===== src/rtl/out_fm_tile_writer.sv =====
// Moves one output tile from the PE-array FIFO into P banked output RAMs, clipping writes outside the map.
// Optional OUT_FM_RELU_EN clamps negative lanes to zero in the output stage.
module out_fm_tile_writer #(
  parameter int unsigned AW = 16,
  parameter int unsigned DW = 32,
  parameter int unsigned P  = 4,
  parameter int unsigned N  = 32,
  parameter int unsigned R  = 62,
  parameter int unsigned C  = 30,
  parameter int unsigned TN = 8,
  parameter int unsigned TR = 14,
  parameter int unsigned TC = 6
) (
  input  logic            clk,
  input  logic            rst,
  input  logic            start,
  output logic            busy,
  output logic            done,
  input  logic [AW-1:0]   tile_base_n,
  input  logic [AW-1:0]   tile_base_row,
  input  logic [AW-1:0]   tile_base_col,
  output logic            fifo_pop,
  input  logic            fifo_empty,
  input  logic [P*DW-1:0] data_from_fifo,
  output logic [P-1:0]    ram_wena,
  output logic [AW-1:0]   ram_addr,
  output logic [P*DW-1:0] data_to_ram
);

  localparam int unsigned G   = TN / P;
  localparam int unsigned WW  = 2 * AW;
  localparam int unsigned TCW = $clog2(TC + 1);
  localparam int unsigned TRW = $clog2(TR + 1);
  localparam int unsigned GW  = $clog2(G + 1);

  localparam logic [1:0] IDLE  = 2'd0;
  localparam logic [1:0] RUN   = 2'd1;
  localparam logic [1:0] FLUSH = 2'd2;
  localparam logic [1:0] DONE  = 2'd3;

  logic [1:0]      state_q, state_d;
  logic [AW-1:0]   bn_q, bn_d, br_q, br_d, bc_q, bc_d;
  logic [TCW-1:0]  tc_q, tc_d;
  logic [TRW-1:0]  tr_q, tr_d;
  logic [GW-1:0]   g_q, g_d;
  logic            s1_valid_q, s1_valid_d;
  logic [AW-1:0]   s1_addr_q, s1_addr_d;
  logic [P-1:0]    s1_en_q, s1_en_d;
  logic [P-1:0]    ram_wena_q, ram_wena_d;
  logic [AW-1:0]   ram_addr_q, ram_addr_d;
  logic [P*DW-1:0] data_q, data_d;

  logic            pop;
  logic            last_pop;
  logic [WW-1:0]   blk_full;
  logic [WW-1:0]   row_full;
  logic [WW-1:0]   col_full;
  logic            row_ok;
  logic            col_ok;
  logic [DW-1:0]   lane;

  assign pop      = (state_q == RUN) && !fifo_empty;
  assign last_pop = pop && (tc_q == TCW'(TC - 1)) && (tr_q == TRW'(TR - 1)) && (g_q == GW'(G - 1));

  // Address and per-lane legality for the word being popped this cycle.
  always_comb begin
    blk_full = WW'(bn_q / AW'(P)) + WW'(g_q);
    row_full = WW'(br_q) + WW'(tr_q);
    col_full = WW'(bc_q) + WW'(tc_q);
    row_ok   = row_full < WW'(R);
    col_ok   = col_full < WW'(C);
    s1_addr_d = AW'((blk_full * WW'(R) + row_full) * WW'(C) + col_full);
    s1_en_d   = '0;
    for (int unsigned p = 0; p < P; p++) begin
      s1_en_d[p] = row_ok && col_ok &&
                   ((WW'(bn_q) + WW'(g_q) * WW'(P) + WW'(p)) < WW'(N));
    end
    s1_valid_d = pop;
  end

  always_comb begin
    state_d = state_q;
    bn_d    = bn_q;
    br_d    = br_q;
    bc_d    = bc_q;
    tc_d    = tc_q;
    tr_d    = tr_q;
    g_d     = g_q;
    case (state_q)
      IDLE: begin
        if (start) begin
          bn_d    = tile_base_n;
          br_d    = tile_base_row;
          bc_d    = tile_base_col;
          tc_d    = '0;
          tr_d    = '0;
          g_d     = '0;
          state_d = RUN;
        end
      end
      RUN: begin
        if (pop) begin
          if (tc_q == TCW'(TC - 1)) begin
            tc_d = '0;
            if (tr_q == TRW'(TR - 1)) begin
              tr_d = '0;
              g_d  = g_q + GW'(1);
            end else begin
              tr_d = tr_q + TRW'(1);
            end
          end else begin
            tc_d = tc_q + TCW'(1);
          end
          if (last_pop) state_d = FLUSH;
        end
      end
      // Once stage 1 drains, the output stage holds the final write; DONE lands on the next cycle.
      FLUSH: begin
        if (!s1_valid_q) state_d = DONE;
      end
      DONE:    state_d = IDLE;
      default: state_d = IDLE;
    endcase
  end

  always_comb begin
    ram_wena_d = s1_valid_q ? s1_en_q : '0;
    ram_addr_d = ram_addr_q;
    data_d     = data_q;
    lane       = '0;
    if (s1_valid_q) begin
      ram_addr_d = s1_addr_q;
      for (int unsigned p = 0; p < P; p++) begin
        lane = data_from_fifo[p*DW +: DW];
`ifdef OUT_FM_RELU_EN
        if (lane[DW-1]) lane = '0;
`endif
        data_d[p*DW +: DW] = lane;
      end
    end
  end

  always_ff @(posedge clk or posedge rst) begin
    if (rst) begin
      state_q    <= IDLE;
      bn_q       <= '0;
      br_q       <= '0;
      bc_q       <= '0;
      tc_q       <= '0;
      tr_q       <= '0;
      g_q        <= '0;
      s1_valid_q <= 1'b0;
      s1_addr_q  <= '0;
      s1_en_q    <= '0;
      ram_wena_q <= '0;
      ram_addr_q <= '0;
      data_q     <= '0;
    end else begin
      state_q    <= state_d;
      bn_q       <= bn_d;
      br_q       <= br_d;
      bc_q       <= bc_d;
      tc_q       <= tc_d;
      tr_q       <= tr_d;
      g_q        <= g_d;
      s1_valid_q <= s1_valid_d;
      s1_addr_q  <= s1_addr_d;
      s1_en_q    <= s1_en_d;
      ram_wena_q <= ram_wena_d;
      ram_addr_q <= ram_addr_d;
      data_q     <= data_d;
    end
  end

  assign busy        = (state_q == RUN) || (state_q == FLUSH);
  assign done        = (state_q == DONE);
  assign fifo_pop    = pop;
  assign ram_wena    = ram_wena_q;
  assign ram_addr    = ram_addr_q;
  assign data_to_ram = data_q;

endmodule


===== config.mk =====
export PLATFORM = asap7
export DESIGN_NAME = out_fm_tile_writer
export DESIGN_NICKNAME = d
export VERILOG_FILES = /design/src/rtl/out_fm_tile_writer.sv
export SDC_FILE = /design/constraint.sdc
export NUM_CORES = 1
export LEC_CHECK = 0
export ABC_AREA = 1
export BUFFER_PORTS_ARGS = -buffer_cell BUFx2_ASAP7_75t_R
export CORE_ASPECT_RATIO = 1.75
export CORE_MARGIN = 1
export CORE_UTILIZATION = 50
export CORNER = BC
export CTS_CLUSTER_DIAMETER = 40
export DETAILED_ROUTE_END_ITERATION = 7
export GPL_TIMING_DRIVEN = 1
export PLACE_DENSITY_LB_ADDON = 0.05
export SYNTH_ARGS = -nofsm -noshare
export SYNTH_HDL_FRONTEND = slang
export SYNTH_SLANG_ARGS = --single-unit
export TNS_END_PERCENT = 30

===== constraint.sdc =====
# times in ps, capacitances in fF
create_clock -name clk -period 1100 [get_ports clk]
set_input_delay 220 -clock clk [delete_from_list [all_inputs] [get_ports clk]]
set_output_delay 220 -clock clk [all_outputs]
set_load 1 [all_outputs]

# After elaboration in Yosys (flattened, before gate mapping)
# Cells that the tools add are included.
# W data, S select, Z words.
dict set report word_totals {
  word_cells 83
  input_bits 180
  ff_bits 228
  out_inout_bits 151
}
dict set report op_classes {
  n_addsub 12
  magnitude_cmp 6
  n_eq_ne 12
  n_mux 20
  n_reduce_logical 18
  multipliers 2
}
# op count
set ops {}
lappend ops {{$lt A32 B6 Y1 const B} 3}
lappend ops {{$add A16 B4 Y17} 2}
lappend ops {{$add A32 B1 Y32 const B} 1}
lappend ops {{$add A32 B2 Y32 const B} 1}
lappend ops {{$add A21 B17 Y22} 1}
lappend ops {{$mul A22 B4 Y15 const B} 1}
lappend ops {{$mul A15 B5 Y20 const B} 1}
lappend ops {{$mux W4} 5}
lappend ops {{$add A17 B2 Y18 const B} 1}
lappend ops {{$lt A18 B6 Y1 const B} 1}
lappend ops {{$add A16 B3 Y17} 1}
lappend ops {{$lt A17 B5 Y1 const B} 1}
lappend ops {{$lt A17 B6 Y1 const B} 1}
lappend ops {{$add A16 B16 Y16} 1}
lappend ops {{$mux W2} 8}
lappend ops {{$add A14 B2 Y15} 1}
lappend ops {{$logic_and A1 B1 Y1} 9}
lappend ops {{$mux W3} 3}
lappend ops {{$ne A2 B2 Y1 const B} 4}
lappend ops {{$pmux W2 S4} 1}
lappend ops {{$pmux W4 S2} 1}
lappend ops {{$reduce_and A4 Y1} 2}
lappend ops {{$pmux W3 S2} 1}
lappend ops {{$reduce_and A5 Y1} 1}
lappend ops {{15 further kinds} 18}

# Depth between registers and ports, before layout
# Gate-level depths: netlist (run 1).
dict set report logic_depth {
  depth_word 8
  depth_mapped 40
}

# Worst setup path before layout (run 1)
# Ideal clock, no wire load.
dict set report synth_timing {
  kind {register -> register}
  from {register g_q[0]}
  to {register s1_addr_q[15]}
  setup_ps 14.9
  path_stages_with_launch 34
  period_less_slack_ps 978.9
  arrival_time_ps 964.0
  path_buffers 0
  slack_ps 121.1
  path_cell_list {DFFASRHQNx1 -> NOR2x2 -> FAx1 -> INVx1 -> NAND2x2 -> AND3x1 -> NOR2x1 -> FAx1 -> INVx1 -> FAx1 -> NOR2x2 -> INVx1 -> NAND2x1 -> AOI21x1 -> NOR2x1 -> FAx1 -> FAx1 -> FAx1 -> FAx1 -> INVx1 -> FAx1 -> FAx1 -> INVx1 -> MAJx2 -> MAJx2 -> FAx1 -> MAJx2 -> AO21x1 -> XOR2x2 -> XOR2x2 -> XOR2x2 -> INVx1 -> OAI21x1 -> NAND2x2}
}
dict set report synth_via {
  elab_chain_cells 5
}
# element line_no
set synth_rtl {}
lappend synth_rtl {{start: declaration} 45} ;# logic [GW-1:0] g_q, g_d;
lappend synth_rtl {{start signal: assignment} 165} ;# g_q <= g_d;
lappend synth_rtl {{$add A14 B2 Y15} 67} ;# blk_full = WW'(bn_q / AW'(P)) + WW'(g_q);
lappend synth_rtl {{$mul A15 B5 Y20} 72} ;# s1_addr_d = AW'((blk_full * WW'(R) + row_full) * WW'(C) + col_full);
lappend synth_rtl {{$add A21 B17 Y22} 72}
lappend synth_rtl {{$mul A22 B4 Y15} 72}
lappend synth_rtl {{$add A16 B16 Y16} 72}
lappend synth_rtl {{named net s1_addr_d[15]} 47} ;# logic [AW-1:0] s1_addr_q, s1_addr_d;
lappend synth_rtl {{end signal: assignment} 167} ;# s1_addr_q <= s1_addr_d;
lappend synth_rtl {{end: declaration} 47}
# The timed path passes the listed nets, and every way through them passes these cells.
# A chain may end at the register's enable or synchronous reset.

# Worst setup path in the final report (run 1)
# Ends and elaborated chain as after synthesis.

==> metrics.log, run 1 <==
[metrics] # placed instances: 2280
[metrics] buffers inserted during post-CTS setup optimization: 0
[metrics] sum of routed wire length over all layers: 4.66 mm
[metrics] required time of the critical path: 1145 ps
[metrics] fraction of synthesized cell area taken by the top area cell type: 41.4%
[metrics] most frequently used flop master after synthesis: DFFASRHQNx1_ASAP7_75t_R
[metrics] register bit count reported by yosys: 228
[metrics] fraction of registers with async set or reset after synthesis: 100%
[metrics] Max-slew headroom: -13.8%
[metrics] clock slew at the register clock pins of the worst setup and hold paths: 14 ps
[metrics] synthesized instance count: 1562
[metrics] Final HPWL DP: 3.84 mm
[metrics] Fin Setup TNS: 0 ps
[metrics] horizontal extent of the die: 17.5 µm
[metrics] CTS Sinks: 228
[metrics] GR Layer Usage M4: 3.40%
[metrics] average via count per standard cell: 6.15
[metrics] Fin. Hold Viols: 0
[metrics] post-layout net count: 2342
[metrics] failing checks: slew limit
[metrics] post-synthesis adder-cell area fraction: 6.98%
[metrics] number of buffer and inverter stages on the critical path: 6
[metrics] outcome: finished, violations left
[metrics] vias after detailed routing: 14148
[metrics] Compound-Gate Fraction of Synth Area: 14.2%
[metrics] drt initial violations: 289
[metrics] top achievable clock speed: 957 MHz
[metrics] min-delay worst type: reg2reg
[metrics] largest family of logic cells by synthesized area: simple AND/OR/NAND/NOR gates
[metrics] largest net degree at the start of global routing: 128
[metrics] XOR/XNOR share of the synthesized area: 8.37%
[metrics] cell taking the most area after synthesis: DFFASRHQNx1_ASAP7_75t_R
[metrics] count of nets left with antenna violations after detail routing: 0
[metrics] crit-path leading delay family: adder cells
[metrics] GRT overflow: 0
[metrics] wire length per cell: 2.02 µm
[metrics] final core area utilization: 61.2%
[metrics] Initial Utilization: 50.8%
[metrics] peak-usage layer in the global routing report: M3
[metrics] maximum single-stage delay on the critical path: 80 ps
[metrics] top cells by instance count after synthesis: INVx1_ASAP7_75t_R, NOR2x1_ASAP7_75t_R, DFFASRHQNx1_ASAP7_75t_R, AO21x1_ASAP7_75t_R, XOR2x2_ASAP7_75t_R
[metrics] Top-Level Pins: 331
[metrics] number of gates resized after CTS: 0
[metrics] count of different cell masters after synthesis: 36
[metrics] Synth warnings: 1
[metrics] level count of the clock H-tree: 1
[metrics] instance area after placement: 246 µm²
[metrics] RSZ-0062 raised after global routing: false
[metrics] reported max-cap violation count: 0
[metrics] cell at the root of the clock tree: BUFx8_ASAP7_75t_R
[metrics] wire length of the first global-routing pass: 7.07 mm
[metrics] via count of the first global-routing pass: 13307
[metrics] Post-CTS Hold Fix Bufs: 0
[metrics] fill cell instance count of the final layout: 2373
[metrics] maximum number of buffers from clock root to sink: 3
[metrics] type of destination of the critical path: flip-flop
[metrics] post-route standard cell area excluding fillers: 252 µm²
[metrics] routability congestion estimate: 0.571
[metrics] number of standard-cell rows in the floorplan: 99
[metrics] Port-buffer cells: 330
[metrics] Crit path top cell by count: FAx1_ASAP7_75t_R
[metrics] largest cells by area after synthesis: DFFASRHQNx1_ASAP7_75t_R, NOR2x1_ASAP7_75t_R, AO21x1_ASAP7_75t_R
[metrics] mean post-synth cell area: 0.134 µm²
[metrics] Tcrit/Tclk final: 95.0%
[metrics] final count of pins violating max slew: 67
[metrics] clock latency at the later pin of the worst-skew pair: 62 ps
[metrics] Layout area overhead: 20.5%
[metrics] Worst Setup Path Type: reg2reg
[metrics] die boundary height: 29.0 µm
[metrics] cts bufs inserted: 13
[metrics] sequential cell area fraction in the yosys report: 41.4%
[metrics] global-route usage over all layers: 10.9%
[metrics] M2 track demand over resource: 22.1%
[metrics] Post-Route Skew: 5.90 ps
[metrics] fraction of layout cells with a size suffix above 1: 27.2%
[metrics] GRT M3 Usage: 24.9%
[metrics] Detailed Routing Iterations Pass 1: 4
[metrics] CP arrival: 1090 ps
[metrics] clock tree from TritonCTS: built
[metrics] worst-margin pin slew: 364 ps
[metrics] most numerous cell in the Yosys netlist: INVx1_ASAP7_75t_R
[metrics] startpoint class of the critical path: flip-flop
[metrics] cell at the slowest stage of the critical path: FAx1_ASAP7_75t_R
[metrics] Final min period: 1045 ps
[metrics] residual DRC count: 0
[metrics] die area: 507 µm²
[metrics] number of diodes added for antenna fixing: 0
[metrics] area of the mapped netlist: 209 µm²
[metrics] simple-gate portion of the synthesized area: 20.3%
[metrics] Final Setup Violations: 0
[metrics] critical-path maximum fanout: 6
[metrics] area of the placeable core: 411 µm²
[metrics] Final Non-Filler Cells: 2301
==> state kept, by name, summed over array words and instances (netlist names) <==
| signal | cells |
|---|---|
| bn_q | 16 |
| br_q | 16 |
| tr_q | 4 |
| ram_wena | 4 |
| s1_en_q | 4 |
| g_q | 2 |
| tc_q | 3 |
| ram_addr | 16 |
| s1_addr_q | 16 |
| bc_q | 16 |
| data_to_ram | 128 |
| s1_valid_q | 1 |
| state_q | 2 |
==> per-stage QoR <==
step                      hold WS, ps  setup WS (ps)
after global routing             34.3           14.9
after floorplan                  32.6            121
final                            34.0           54.9
after CTS                        34.0           54.6
after global placement           34.8           71.2
after detailed placement         33.5           62.2
==> cell type report <==
type	instances	area (µm²)	share of cell area [%]
tie cells	228	9.97	3.96
clock buffers	19	4.96	1.97
well taps	198	5.77	2.29
clock inverters	2	0.423	0.168
flip-flops and latches	228	86.4	34.3
multi-input cells	945	104	41.3
inverters	344	15.3	6.09
repair buffers	337	24.8	9.87
==> layout by cell type (no fill, tap or decap), types with 9 or more instances in the layout <==
cell type                count
BUFx2_ASAP7_75t_R          330
FAx1_ASAP7_75t_R            65
AO21x1_ASAP7_75t_R         219
OA21x2_ASAP7_75t_R          18
XOR2x2_ASAP7_75t_R         100
TIEHIx1_ASAP7_75t_R        228
INVx1_ASAP7_75t_R          334
NOR2x1_ASAP7_75t_R         266
NAND3x1_ASAP7_75t_R          9
BUFx16f_ASAP7_75t_R         10
DFFASRHQNx1_ASAP7_75t_R    228
AND3x1_ASAP7_75t_R          33
NAND2x1_ASAP7_75t_R         45
MAJx2_ASAP7_75t_R           10
AOI21x1_ASAP7_75t_R         34
AND2x2_ASAP7_75t_R          50
OAI21x1_ASAP7_75t_R         27
==> layer usage <==
layer | vias to the layer above | wire length, µm
M7 | - | 0
M6 | 0 | 0
M5 | 4 | 154
M4 | 130 | 575
M3 | 801 | 2480
M2 | 7752 | 1440
M1 | 5461 | -
==> cell families (layout without fill, tap and decap cells) <==
logic type                 after synthesis  count (layout)
AOI/OAI and AO/OA                      309             309
adders and majority gates               75              75
DFF                                    228             228
other                                    1             228
xor gates and xnor gates               109             109
buffers and inverters                  388             702
and+or+nand+nor                        452             452
==> worst paths after layout <==
| kind | from | end | slack, ps | cells after the start |
|---|---|---|---|---|
| max | g_q[0] | s1_addr_q[15] | 55 | 33 |
| min | s1_en_q[2] | ram_wena[2] | 34 | 1 |
| max reg2reg | g_q[0] | s1_addr_q[15] | 55 | 33 |
| min reg2reg | s1_en_q[2] | ram_wena[2] | 34 | 1 |
| max in group asynchronous | rst | bc_q[15] | 736 | 3 |
| min in group asynchronous | rst | data_to_ram[65] | 188 | 2 |
Power of run 1 is left out: the tool's default activity adds up to more than one toggle a clock period on the data nets, which glitch-free logic cannot reach.
==> inputs of run 2 (changes only) <==
- CORE_ASPECT_RATIO: 1.75 -> unset
==> run 2 against run 1 <==
The run now ends clean. Fmax rose by 0.49%. Flip-flop and latch count unchanged. Register-to-register slack gained 5 ps. Critical endpoint unchanged. Cell area barely moved. Clock skew increased by 1.2 ps. Critical path depth is the same.
==> metrics.log, run 2 (synthesized netlist as in run 1, its figures left out) <==
[metrics] fill cell instance count of the final layout: 2377
[metrics] clock latency at the later pin of the worst-skew pair: 77 ps
[metrics] vias after detailed routing: 14312
[metrics] Max-slew headroom: 22.3%
[metrics] Fin Setup TNS: 0 ps
[metrics] flop2flop setup slack: 60 ps
[metrics] fraction of layout cells with a size suffix above 1: 28.0%
[metrics] sum of routed wire length over all layers: 4.30 mm
[metrics] final count of pins violating max slew: 0
[metrics] clock slew at the register clock pins of the worst setup and hold paths: 12 ps
[metrics] Port-buffer cells: 330
[metrics] residual DRC count: 0
[metrics] Final Worst Setup Slack: 60.1 ps
[metrics] Final Setup Violations: 0
[metrics] Layout area overhead: 20.5%
[metrics] horizontal extent of the die: 22.4 µm
[metrics] cts bufs inserted: 27
[metrics] CP arrival: 1099 ps
[metrics] cell at the slowest stage of the critical path: FAx1_ASAP7_75t_R
[metrics] Final HPWL DP: 3.46 mm
[metrics] outcome: finished clean
[metrics] Post-Route Skew: 7.11 ps
[metrics] most common cell after layout, fill and taps aside: BUFx2_ASAP7_75t_R
[metrics] wire length of the first global-routing pass: 6.81 mm
[metrics] global-route usage over all layers: 10.2%
[metrics] flip-flop count of the largest register, all copies and words added: 128
[metrics] die area: 504 µm²
[metrics] Final min period: 1040 ps
[metrics] reported max-cap violation count: 0
[metrics] buffers inserted during post-CTS setup optimization: 0
[metrics] wire length per cell: 1.89 µm
[metrics] maximum single-stage delay on the critical path: 82 ps
[metrics] Tcrit/Tclk final: 94.5%
[metrics] Fin. Hold Viols: 0
[metrics] Worst Setup Path Type: reg2reg
[metrics] drt initial violations: 386
[metrics] maximum number of buffers from clock root to sink: 3
[metrics] area of the placeable core: 413 µm²
[metrics] GRT overflow: 0
[metrics] Register Area: 86.4 µm²
[metrics] CTS Sinks: 228
[metrics] post-layout net count: 2355
[metrics] instance area after placement: 245 µm²
[metrics] Post-CTS Hold Fix Bufs: 0
[metrics] final core area utilization: 60.9%
[metrics] number of diodes added for antenna fixing: 0
[metrics] count of nets left with antenna violations after detail routing: 0
[metrics] number of gates resized after CTS: 0
[metrics] Initial Utilization: 50.5%
[metrics] RSZ-0062 raised after global routing: false
[metrics] critical-path maximum fanout: 6
[metrics] area used by multi-input combinational logic: 104 µm²
[metrics] Worst R2R Path Depth: 33
[metrics] post-route standard cell area excluding fillers: 252 µm²
[metrics] level count of the clock H-tree: 1
[metrics] worst setup timing slack at the placement stage: 59.7 ps
[metrics] die boundary height: 22.4 µm
[metrics] largest net degree at the start of global routing: 127
[metrics] Crit path top cell by count: FAx1_ASAP7_75t_R
[metrics] clock tree from TritonCTS: built
[metrics] routability congestion estimate: 0.563
[metrics] worst-margin pin slew: 249 ps
[metrics] Detailed Routing Iterations Pass 1: 4
[metrics] top achievable clock speed: 962 MHz
[metrics] startpoint class of the critical path: flip-flop
[metrics] required time of the critical path: 1159 ps
[metrics] via count of the first global-routing pass: 13428
[metrics] cell at the root of the clock tree: BUFx4_ASAP7_75t_R
[metrics] number of standard-cell rows in the floorplan: 75
[metrics] average via count per standard cell: 6.29
[metrics] most used cells in the layout excluding fill and tap cells: BUFx2_ASAP7_75t_R, INVx1_ASAP7_75t_R, NOR2x1_ASAP7_75t_R
[metrics] Top-Level Pins: 331
[metrics] min-delay worst type: reg2reg
[metrics] type of destination of the critical path: flip-flop
[metrics] cell count of the worst hold path: 1
## run 2: changes by cell type in the layout (fill, tap and decap cells not counted), sizes merged
cell  change
BUF      +22
INV       +1
## run 2: area by class of cell
cell class	instances	share of cell area [%]
Sequential cell	228	34.3
Tie cell	228	3.96
Clock buffer	42	2.57
Inverter	344	6.09
Timing Repair Buffer	336	9.83
Tap cell	150	1.74
Multi-Input combinational cell	945	41.3
Clock inverter	3	0.203
## run 2: metal layers
metal	wire length, µm	up-vias	share of wire [%]	GRT usage, %
M1	-	5500	-	-
M2	1650	7814	38	25.1
M3	1970	808	46	19.7
M4	500	190	12	3.16
M5	174	0	4.0	2.47
M6	0	0	0	0
M7	0	-	0	0
## run 2: worst paths after layout
kind	from	end
worst max-delay path	g_q[0]	s1_addr_q[15]
worst min-delay path	s1_en_q[2]	ram_wena[2]
worst max register to register	g_q[0]	s1_addr_q[15]
worst min register to register	s1_en_q[2]	ram_wena[2]
max in group asynchronous	rst	data_to_ram[47]
min in group asynchronous	rst	data_to_ram[27]
## run 2: worst max-delay path, delay by kind of cell (launching register included)
family,cells,cell delay [ps]
XOR/XNOR,3,69
buffers and inverters,6,106
adder cells (fa/ha/maj),13,597
flip-flops,1,59
AND/OR/NAND/NOR,8,142
AO/OA/AOI/OAI,3,43
## run 2: through the flow
stage	cells	hold WS [ps]
6_report	2276	31.9
5_1_grt	2276	32.6
4_1_cts	2276	32.2
3_5_place_dp	2231	33.2
3_3_place_gp	2231	32.9
2_1_floorplan	1789	32.6
Power of run 2 is left out for the same reason.
